## src/rtl/bg_tile_renderer.sv

```systemverilog
// Background tile renderer.
// Turns the current pixel position into a background colour. It reads the
// tile map from the background RAM and then the tile sheet from the ROM.
// The pipeline is fixed at 5 cycles and never stalls or inserts a bubble.
// Both memories have 1-cycle synchronous read latency.
// There is no handshake: one pixel enters per clock, and one result
// leaves per clock, 5 cycles later.
module bg_tile_renderer #(
    parameter int          TILE_COLS = 40,
    parameter int          TILE_ROWS = 30,
    parameter logic [11:0] KEY_COLOR = 12'hF0F,
    localparam int         LATENCY   = 5
) (
    input  logic        clk,
    input  logic        reset,
    input  logic        video_on,
    input  logic [9:0]  x,
    input  logic [9:0]  y,
    input  logic [3:0]  bg_x_offset,
    output logic [15:0] bg_ram_addr,
    input  logic [31:0] bg_ram_data,
    output logic [13:0] sheet_addr,
    input  logic [11:0] sheet_data,
    output logic [11:0] rgb,
    output logic        bg_visible,
    output logic        pixel_valid
);

    // Fine scroll, held for a whole line so the picture never tears mid-line.
    logic [3:0]  line_offset;

    // Stage 0 (combinational from the pixel position).
    logic [10:0] sx;
    logic [6:0]  col_raw;
    logic [6:0]  col;
    logic [5:0]  row;
    logic [15:0] addr_next;

    // Pipeline registers: px/py ride along until the RAM word arrives.
    logic [3:0]  px1, py1, px2, py2;
    logic        en3, en4;
    // video_on delay line; bit i holds the flag for stage T+i+1.
    logic [LATENCY-2:0] vo_pipe;

    // Fields of the RAM word, valid at T+2.
    logic [2:0]  tile_col;
    logic [2:0]  tile_row;
    logic        x_flip;
    logic        y_flip;
    logic        tile_en;
    logic [3:0]  px_f;
    logic [3:0]  py_f;
    logic        opaque;
    logic        unused_ram_bits;

    assign unused_ram_bits = ^bg_ram_data[31:9];

    // Scrolled column with a single wrap, and the map address.
    // Rows beyond the map only occur in vertical blanking; they read row 0.
    always_comb begin
        sx      = {1'b0, x} + {7'd0, line_offset};
        col_raw = sx[10:4];
        col     = col_raw;
        if (int'(col_raw) >= TILE_COLS) begin
            col = 7'(int'(col_raw) - TILE_COLS);
        end
        row = y[9:4];
        if (int'(row) >= TILE_ROWS) begin
            row = '0;
        end
        addr_next = 16'(int'(row) * TILE_COLS + int'(col));
    end

    // Decode the tile word and apply flips (15 - p is the bitwise inverse).
    always_comb begin
        tile_col = bg_ram_data[2:0];
        tile_row = bg_ram_data[5:3];
        x_flip   = bg_ram_data[6];
        y_flip   = bg_ram_data[7];
        tile_en  = bg_ram_data[8];
        px_f     = x_flip ? ~px2 : px2;
        py_f     = y_flip ? ~py2 : py2;
        opaque   = vo_pipe[LATENCY-2] & en4 & (sheet_data != KEY_COLOR);
    end

    // Latch the fine scroll once per line, at the first pixel past the active area.
    always_ff @(posedge clk) begin
        if (reset) begin
            line_offset <= '0;
        end else if (x == 10'd640) begin
            line_offset <= bg_x_offset;
        end
    end

    // Five-stage registered pipeline from pixel position to colour.
    always_ff @(posedge clk) begin
        if (reset) begin
            bg_ram_addr <= '0;
            px1         <= '0;
            py1         <= '0;
            px2         <= '0;
            py2         <= '0;
            sheet_addr  <= '0;
            en3         <= 1'b0;
            en4         <= 1'b0;
            vo_pipe     <= '0;
            rgb         <= '0;
            bg_visible  <= 1'b0;
            pixel_valid <= 1'b0;
        end else begin
            // T+1: map address; RAM word comes back at T+2.
            bg_ram_addr <= addr_next;
            px1         <= sx[3:0];
            py1         <= y[3:0];
            // T+2: align pixel offsets with the RAM word.
            px2         <= px1;
            py2         <= py1;
            // T+3: sheet address; ROM word comes back at T+4.
            sheet_addr  <= {tile_row, py_f, tile_col, px_f};
            en3         <= tile_en;
            // T+4: align enable with the ROM word.
            en4         <= en3;
            vo_pipe     <= {vo_pipe[LATENCY-3:0], video_on};
            // T+5: final pixel.
            pixel_valid <= vo_pipe[LATENCY-2];
            bg_visible  <= opaque;
            rgb         <= opaque ? sheet_data : 12'h000;
        end
    end

endmodule

```

## config.mk

```make
export PLATFORM = ihp-sg13g2
export DESIGN_NAME = bg_tile_renderer
export DESIGN_NICKNAME = d
export VERILOG_FILES = /design/src/rtl/bg_tile_renderer.sv
export SDC_FILE = /design/constraint.sdc
export NUM_CORES = 1
export LEC_CHECK = 0
export ABC_CLOCK_PERIOD_IN_PS = 1700
export BUFFER_PORTS_ARGS = -buffer_cell sg13g2_buf_4
export CORE_MARGIN = 30
export CORE_UTILIZATION = 51
export CTS_CLUSTER_DIAMETER = 200
export DETAILED_ROUTE_END_ITERATION = 7
export HOLD_SLACK_MARGIN = 0.06
export PLACE_DENSITY_LB_ADDON = 0.15
export SETUP_SLACK_MARGIN = 0.3
export SLEW_MARGIN = 20
export SYNTH_ARGS = -nofsm -noshare
export SYNTH_HDL_FRONTEND = slang
export SYNTH_SLANG_ARGS = --single-unit
```

## constraint.sdc

```tcl
create_clock -name clk -period 1.7 [get_ports clk]
set_input_delay 0.085 -clock clk [delete_from_list [all_inputs] [get_ports clk]]
set_output_delay 0.085 -clock clk [all_outputs]
set_load 0.02 [all_outputs]
```

; Word-level counts from Yosys, hierarchy flattened
; Index checks and enable logic that the tools add are counted.
[classes]
addsub = 3
n_mul = 1
order_cmp = 2
eq_ne = 2
mux = 4
bitwise_logic = 5
n_reduce_logical = 1
[ops]
columns = op, n
row1 = $add 12x7->13, 1
row2 = $ne 12x12->1 const B, 1
row3 = $add 10x4->11, 1
row4 = $eq 10x10->1 const B, 1
row5 = $mul 6x3->9 const B, 1
row6 = $mux 4, 2
row7 = $not 4->4, 2
row8 = $ge 7x6->1 const B, 1
row9 = $mux 7, 1
row10 = $sub 7x6->7 const B, 1
row11 = $ge 6x5->1 const B, 1
row12 = $mux 6, 1
row13 = $and 1x1->1, 2
row14 = $reduce_or 2->1, 1
row15 = $not 1->1, 1
[word_totals]
reg_bits = 70
out_inout_bits = 44
elab_cells = 31

; Depth between registers and ports, before layout
; Gate-level depths: netlist (run 1).
[logic_depth]
word_depth = 4
mapped_depth = 9
depth_no_buf = 8

; Worst setup path after synthesis (run 1)
; No wires, ideal clock.
[synth_path]
path_type = register -> register
from = reg line_offset[1]
to = reg bg_ram_addr[5]
setup_time_ns = 0.122
arrival_ns = 1.177
required_ns = 1.578
slack_ns = 0.401
stages_incl_launch_ff = 9
path_buffers = 0
period_less_slack_ns = 1.299
cell_sequence = dfrbpq_1 or2_1 nand3_1 nand4_1 nand2b_1 a21oi_1 a21o_1 a21oi_1 mux2_1
[synth_between]
elab_chain_cells = 4
[synth_lines]
columns = item, line_no
row1 = from (decl), 30  ; logic [3:0] line_offset;
row2 = from (signal assigned), 91  ; line_offset <= bg_x_offset;
row3 = $add 10x4->11 *, 61  ; sx = {1'b0, x} + {7'd0, line_offset};
row4 = $sub 7x6->7 / $ge 7x6->1 (equally long branches), "65, 64"
row5 = $mux 7 *, 64  ; if (int'(col_raw) >= TILE_COLS) begin
row6 = $add 12x7->13 *, 71  ; addr_next = 16'(int'(row) * TILE_COLS + int'(col));
row7 = to (signal assigned), 112  ; bg_ram_addr <= addr_next;
row8 = to (decl), 20  ; output logic [15:0] bg_ram_addr,
; Every way passes the cells marked *; elsewhere a longest branch is shown, timed or not.
; A chain may end at the register's enable or synchronous reset.

; Final worst setup path (run 1)
[layout_path]
from = reg line_offset[1]
to = reg bg_ram_addr[9]
; The elaborated chain is that of the path after synthesis.

==> results of run 1 <==
## cells in the mapped netlist, types with 3 or more instances
library cell	instances	area, um^2
dfrbpq_1	65	3180
nor2_1	32	232
nor2b_1	28	254
and2_1	22	200
xnor2_1	21	305
buf_1	17	123
a21oi_1	16	145
o21ai_1	14	127
nand2_1	13	94.3
mux2_1	10	181
nand3_1	10	90.7
inv_1	8	43.5
nand4_1	7	76.2
nor3_1	7	63.5
nand2b_1	5	45.4
a21o_1	4	50.8
or2_1	4	36.3
xor2_1	4	58.1
a22oi_1	3	32.5
nor4_1	3	32.7
## final cells by class
class,count,area [um^2]
sequential,65,3190
inverter,8,43.5
clock buffer,17,392
timing repair buffer,154,2100
multi-input combinational,213,2180
clock inverter,15,81.6
tie,70,508
fill,425,2090
## cell families after synthesis
| family | count (synthesis) | synth area share (%) |
|---|---|---|
| buffers and inverters | 27 | 3.59 |
| xor gates and xnor gates | 25 | 6.53 |
| other | 2 | 0.261 |
| and+or+nand+nor | 138 | 21.8 |
| muxes | 10 | 3.27 |
| AOI/OAI and AO/OA | 40 | 7.18 |
| DFF | 65 | 57.3 |
## per-stage QoR
step           area [um^2]  power [mW]  worst slack (ns)
2_1_floorplan         6050        2.31             0.401
3_3_place_gp          7290        2.44             0.271
3_5_place_dp          7290        2.45             0.234
4_1_cts               8440        3.69             0.306
5_1_grt               8500        3.80             0.216
6_report              8500        3.67             0.307
## timing repair
action,4_1_cts,5_1_grt
resized for setup,1,5
setup buffers,4,5
endpoints found under the hold margin,46,0
hold buffers,39,0
pin swaps,2,10
endpoints found under the setup margin,7,8
## where the power goes
part	total (mW)	switching (mW)	internal, mW
registers	2.14	0.0105	2.13
clock network	1.18	0.443	0.734
logic	0.354	0.160	0.194
total	3.67	0.614	3.06
## worst max-delay path: cells and delay by family, from the launching register on
family | cells | cell delay [ns]
and+or+nand+nor | 4 | 0.45
AOI/OAI and AO/OA | 3 | 0.46
DFF | 1 | 0.21
muxes | 1 | 0.16
## worst paths after layout
path	to	cells past startpoint	slack (ns)	start
worst max-delay path	bg_ram_addr[9]	8	0.31	line_offset[1]
worst min-delay path	bg_ram_addr[3]	4	0.09	x[7]
worst min register to register	vo_pipe[2]	1	0.26	vo_pipe[1]
worst max register to register	bg_ram_addr[9]	8	0.31	line_offset[1]
## layer usage
metal | track usage (%) | vias up
Metal5 | 0 | -
Metal4 | 0 | 0
Metal3 | 9.13 | 51
Metal2 | 17.1 | 1140
Metal1 | - | 1457
==> summary.md, run 1 <==
| Metric | Value |
|---|---|
| Final critical-path share of the clock period | 81.9% |
| Hold slack | 0.0889 ns |
| Tap cells | 0 |
| Max reg flops | 14 |
| Sequential share of the synthesized area | 57.3% |
| Initial antenna violation count | 0 |
| Slowest-stage cell, CP | dfrbpq_1 |
| DPL Wire Length | 8720 um |
| Metal2 wire length | 7000 um |
| Commonest non-fill, non-tap cell in the layout | buf_4 |
| Mean Syn Cell Area | 18.1 um^2 |
| TritonCTS clock tree | done |
| Final hold viol count | 0 |
| Biggest regs | sheet_addr (14), rgb (12), bg_ram_addr (11) |
| DR vias | 2,648 |
| Floorplan core area | 0.0106 mm^2 |
| Metal4 WL | 184 um |
| Clock transition at path regs | 0.03 ns |
| Max-fanout violation count | 1 |
| Post-route insts no fill | 542 |
| CTS Buffer Depth | 2 |
| Root buf cell | buf_4 |
| Synth Flop Type | dfrbpq_1 |
| DRT Pass-1 Iters | 4 |
| Mapped cell area | 0.00556 mm^2 |
| Die Wd | 164 um |
| Routed WL | 12,100 um |
| Final Setup Violations | 0 |
| # diodes | 0 |
| Most flops, register | sheet_addr |
| Violated checks | fanout limit |
| Pwr Density | 432 mW/mm^2 |
| Die area | 0.0270 mm^2 |
| Netlist cell types | 31 |
| Critical path peak fanout | 4 |
| Residual DRC count | 0 |
| DRT iter0 DRCs | 214 |
| Class of the worst hold path | in -> reg |
| CP Class | reg -> reg |
| Placed cells | 462 |
| Vias per cell | 4.89 |
| Cell row count | 27 |
| Worst Max-Slew Pin Slew | 0.262 ns |
| Critical path required time | 1.91 ns |
| Drt wl/cell | 22.4 um |
| Leak Pwr | 202 nW |
| H-tree Lvls | 4 |
| Fin crit period | 1.39 ns |
| I/O pin count | 115 |
| Layout cell share with drive strength beyond 1 | 20.8% |
| Largest net degree at the start of global routing | 17 |
| Slew Viols, Final | 0 |
| Fin nets | 600 |
| Number of port buffers | 86 |
| Commonest non-fill, non-tap cells in the layout | buf_4 (88), tiehi (65), dfrbpq_1 (64) |
| Slew headroom | 89.5% |
| Overall routing resource usage | 6.33% |
| Top Metal Used | Metal4 |
| Worst Setup Start Kind | register |
| Skew final | 0.00290 ns |
| First-pass GRT wire length | 18,400 um |
| RSZ-0062 raised after global routing | true |
| Peak supply drop | 3920 uV |
| Cell chain of the critical path | or2_1, nand3_1, and4_2, o21ai_1, a22oi_1, a21oi_2, nand2_2, mux2_1 |
| Vias in the first global route | 2,733 |
| Status | complete, but fails checks |
| Initial Utilization | 52.5% |
| Post-Route Utilization | 80.3% |
| Clk sinks | 65 |
| Overflow after GRT | 0 |
| Worst skew pair latency | 0.33 ns |
| Max Cap Violations | 0 |
| DR WL Metal3 | 4960 um |
| Setup TNS | 0 ns |
| Syn Inst Count | 307 |
| Number of synthesis warnings | 1 |
| CTS buffer count | 17 |
| Critical Path Sink Type | register |
| Yosys reg bits | 65 |
| Die H | 164 um |
| Achievable Freq | 718 MHz |
| ANT nets after route | 0 |
| Area Growth Syn to Fin | 52.9% |
| Routability congestion estimate | 0.531 |
| WP data arrival | 1.61 ns |
| CP max stage delay | 0.21 ns |
No activity file was read; power rests on OpenSTA's default activity.
==> inputs of run 2 (changes only) <==
--- a/config.mk
+++ b/config.mk
@@ -5,10 +5,11 @@
 export SDC_FILE = /design/constraint.sdc
 export NUM_CORES = 1
 export LEC_CHECK = 0
-export ABC_CLOCK_PERIOD_IN_PS = 1700
+export ABC_AREA = 1
+export ABC_CLOCK_PERIOD_IN_PS = 1200
 export BUFFER_PORTS_ARGS = -buffer_cell sg13g2_buf_4
 export CORE_MARGIN = 30
-export CORE_UTILIZATION = 51
+export CORE_UTILIZATION = 45
 export CTS_CLUSTER_DIAMETER = 200
 export DETAILED_ROUTE_END_ITERATION = 7
 export HOLD_SLACK_MARGIN = 0.06
==> constraint.sdc (replaced) <==
create_clock -name clk -period 1.2 [get_ports clk]
set_input_delay 0.06 -clock clk [delete_from_list [all_inputs] [get_ports clk]]
set_output_delay 0.06 -clock clk [all_outputs]
set_load 0.02 [all_outputs]
==> summary.md, run 2 <==
| Metric | Value |
|---|---|
| Max-fanout violation count | 1 (unchanged) |
| Routability congestion estimate | 0.549 (+3.4%) |
| GR Util Metal3 | 9.23% (+0.095 points) |
| Peak supply drop | 4800 uV (+22%) |
| Sequential share of the synthesized area | 62.7% (+5.4 points) |
| Mapped cell area | 0.00507 mm^2 (-8.7%) |
| CP dominant cell by count | buf_1 |
| Crit path buf inv count | 21 (+21) |
| Clock transition at path regs | 0.04 ns (about the same) |
| ANT nets after route | 0 (unchanged) |
| Initial Utilization | 45.4% (-7.1 points) |
| Die area | 0.0276 mm^2 (+2.2%) |
| WP data arrival | 2.45 ns (+0.84 ns) |
| Overall routing resource usage | 6.98% (+0.65 points) |
| Clock power frac | 31.7% (-0.4 points) |
| Mean Syn Cell Area | 17.6 um^2 (-2.6%) |
| Crit-path leading delay family | buffers and inverters |
| Area after DPL | 0.00718 mm^2 (-1.4%) |
| Slew Viols, Final | 0 (unchanged) |
| Total chip power | 5.28 mW (+44%) |
| Skew final | 0.00361 ns (+0.000710 ns) |
| DR WL Metal3 | 5610 um (+13%) |
| Die H | 166 um (+1.1%) |
| DRT Pass-1 Iters | 4 (unchanged) |
| Grt Metal4 use | 0.924% (+0.92 points) |
| Final critical-path share of the clock period | 187% (+100 points) |
| Overflow after GRT | 0 (unchanged) |
| Commonest non-fill, non-tap cell in the layout | buf_1 |
| Most frequent cell after synthesis | dfrbpq_1 |
| # diodes | 0 (unchanged) |
| Die Wd | 166 um (+1.1%) |
| Syn Inst Count | 288 (-6.2%) |
| Final hold viol count | 0 (unchanged) |
| Worst Setup Start Kind | register |
| Final Setup Violations | 13 (+13) |
| Worst skew pair latency | 0.33 ns (about the same) |
| Pwr Density | 559 mW/mm^2 (+29%) |
| Min setup slack post-route | -1.04 ns (-1.35 ns) |
| Layout cell share with drive strength beyond 1 | 27.2% (+6.4 points) |
| First-pass GRT wire length | 21,400 um (+16%) |
| Routed WL | 15,500 um (+28%) |
| Commonest non-fill, non-tap cells in the layout | buf_1 (129), buf_4 (88), tiehi (65) |
| Area Growth Syn to Fin | 86.2% |
| Top post-synthesis cells by area | dfrbpq_1 (63%), nor2b_1 (8.8%), nor2_1 (4.3%) |
| Finished layout cell area | 0.00945 mm^2 (+11%) |
| CP Class | reg -> reg |
| Residual DRC count | 0 (unchanged) |
| Violated checks | fanout limit, setup timing |
| Fin crit period | 2.24 ns (+0.847 ns) |
| Combinational power share | 10.8% (+1.2 points) |
| Status | complete, but fails checks |
| Fin nets | 726 (+21%) |
| Setup TNS | -11.37 ns (-11.37 ns) |
| Floorplan core area | 0.0112 mm^2 (+5.6%) |
| Psw | 0.906 mW (+48%) |
| Most flops, register | sheet_addr |
| Multi-input gate area | 0.00171 mm^2 (-22%) |
| Drt wl/cell | 23.2 um (+3.8%) |
| Cell row count | 28 (+3.7%) |
| DRT iter0 DRCs | 279 (+30%) |
| Flip-flop and latch area | 0.00319 mm^2 (about the same) |
| Synth Flop Type | dfrbpq_1 |
| Top Usage Layer GRT | Metal2 |
| I/O pin count | 115 (unchanged) |
| CP max stage delay | 0.19 ns (-0.02 ns) |
| Critical path required time | 1.41 ns (-0.50 ns) |
| Number of synthesis warnings | 1 (unchanged) |
| Vias per cell | 4.95 (+1.3%) |
| Tap cells | 0 (unchanged) |
| Metal2 Use GR | 19.0% (+1.9 points) |
| Netlist cell types | 23 (-26%) |
| H-tree Lvls | 4 (unchanged) |
| Clk sinks | 65 (unchanged) |
| Int Power | 4.38 mW (+43%) |
| RSZ-0062 raised after global routing | true |
| Seq pwr share | 57.5% (-0.8 points) |
| Max Cap Violations | 0 (unchanged) |
| Metal4 WL | 1750 um (+850%) |
| Slowest-stage cell, CP | dfrbpq_2 |
| Largest area contributor in the netlist | dfrbpq_1 |
| Class of the worst hold path | in -> reg |
| Post-synth top cells | dfrbpq_1 (65), nor2b_1 (49), inv_1 (31) |
| Number of port buffers | 86 (unchanged) |
| Yosys reg bits | 65 (unchanged) |
| DR vias | 3,307 (+25%) |
| Critical path peak fanout | 2 (-2) |
| Metal2 wire length | 8130 um (+16%) |
| Switching Fraction | 17.1% (+0.42 points) |
| Root buf cell | buf_4 |
| Leak Pwr | 209 nW (+3.3%) |
| Hold slack | 0.0816 ns (-0.00729 ns) |
| Share of the synthesized area in the top cell type | 62.7% (+5.4 points) |
| Vias in the first global route | 3,095 (+13%) |
| Max reg flops | 14 (unchanged) |
| Initial antenna violation count | 0 (unchanged) |
| Fillers | 380 (-11%) |
| Biggest regs | sheet_addr (14), rgb (12), bg_ram_addr (11) |
| DPL Wire Length | 8330 um (-4.5%) |
| TritonCTS clock tree | done |
| Setup WS pre-CTS | -0.606 ns (-0.841 ns) |
| Worst Max-Slew Pin Slew | 0.222 ns (-0.0401 ns) |
| Slew headroom | 91.1% (+1.6 points) |
| CTS Buffer Depth | 2 (unchanged) |
| CTS buffer count | 17 (unchanged) |
| Critical Path Sink Type | register |
| Achievable Freq | 446 MHz (-38%) |
| Largest net degree at the start of global routing | 17 (unchanged) |
-- run 2: power by group through the flow --
stage	combinational, mW	sequential [mW]	clock [mW]
2_1_floorplan	0.173	3.09	0
3_3_place_gp	0.422	3.06	0
6_report	0.569	3.04	1.68
3_5_place_dp	0.430	3.07	0
4_1_cts	0.523	3.04	1.70
5_1_grt	0.616	3.04	1.80
-- run 2: cells by family after synthesis --
group                  synth area share [%]
buffers and inverters                  5.18
XOR/XNOR                               1.72
other                                 0.286
AO/OA/AOI/OAI                          7.19
AND/OR/NAND/NOR                        22.9
flip-flops                             62.7
-- run 2: stage by stage --
stage	utilization (%)	std cells
floorplan	-	356
global placement	64.3	492
detailed placement	64.3	492
CTS	80.6	657
global route	84.6	668
finish	84.6	668
-- run 2: final timing paths --
kind                                      from          to  slack [ns]  depth (start not counted)
worst max register to register  line_offset[0]      px1[2]       -1.04                         25
worst min-delay path             sheet_data[6]  bg_visible        0.08                          5
worst min register to register          py1[2]      py2[2]        0.26                          1
worst max-delay path            line_offset[0]      px1[2]       -1.04                         25
-- run 2: metal layers --
metal / up-vias / part of all wire [%]
Metal1: 1644 / -
Metal2: 1422 / 52
Metal3: 227 / 36
Metal4: 14 / 11
Metal5: - / 0.21
-- run 2: tightest hold or removal path: stages --
cell	delay, ns
buf_4	0.06
inv_1	0.03
nand4_1	0.05
nor3_2	0.04
nor2_1	0.09
-- run 2: repair_timing --
action / CTS / global route
setup buffers: 95 / 11
gates resized for setup: 11 / 62
cloned: 0 / 0
endpoints found under the setup margin: 11 / 25
hold buffers: 38 / 0
pin swaps: 6 / 13
hold endpoints to repair: 47 / 0
-- run 2: area by class of cell --
type / count / area share, %
tie cells: 70 / 5.38
clock buffers: 17 / 4.15
flip-flops and latches: 65 / 33.7
multi-input cells: 177 / 18.1
clock inverters: 15 / 0.864
inverters: 31 / 1.84
repair buffers: 293 / 36.0
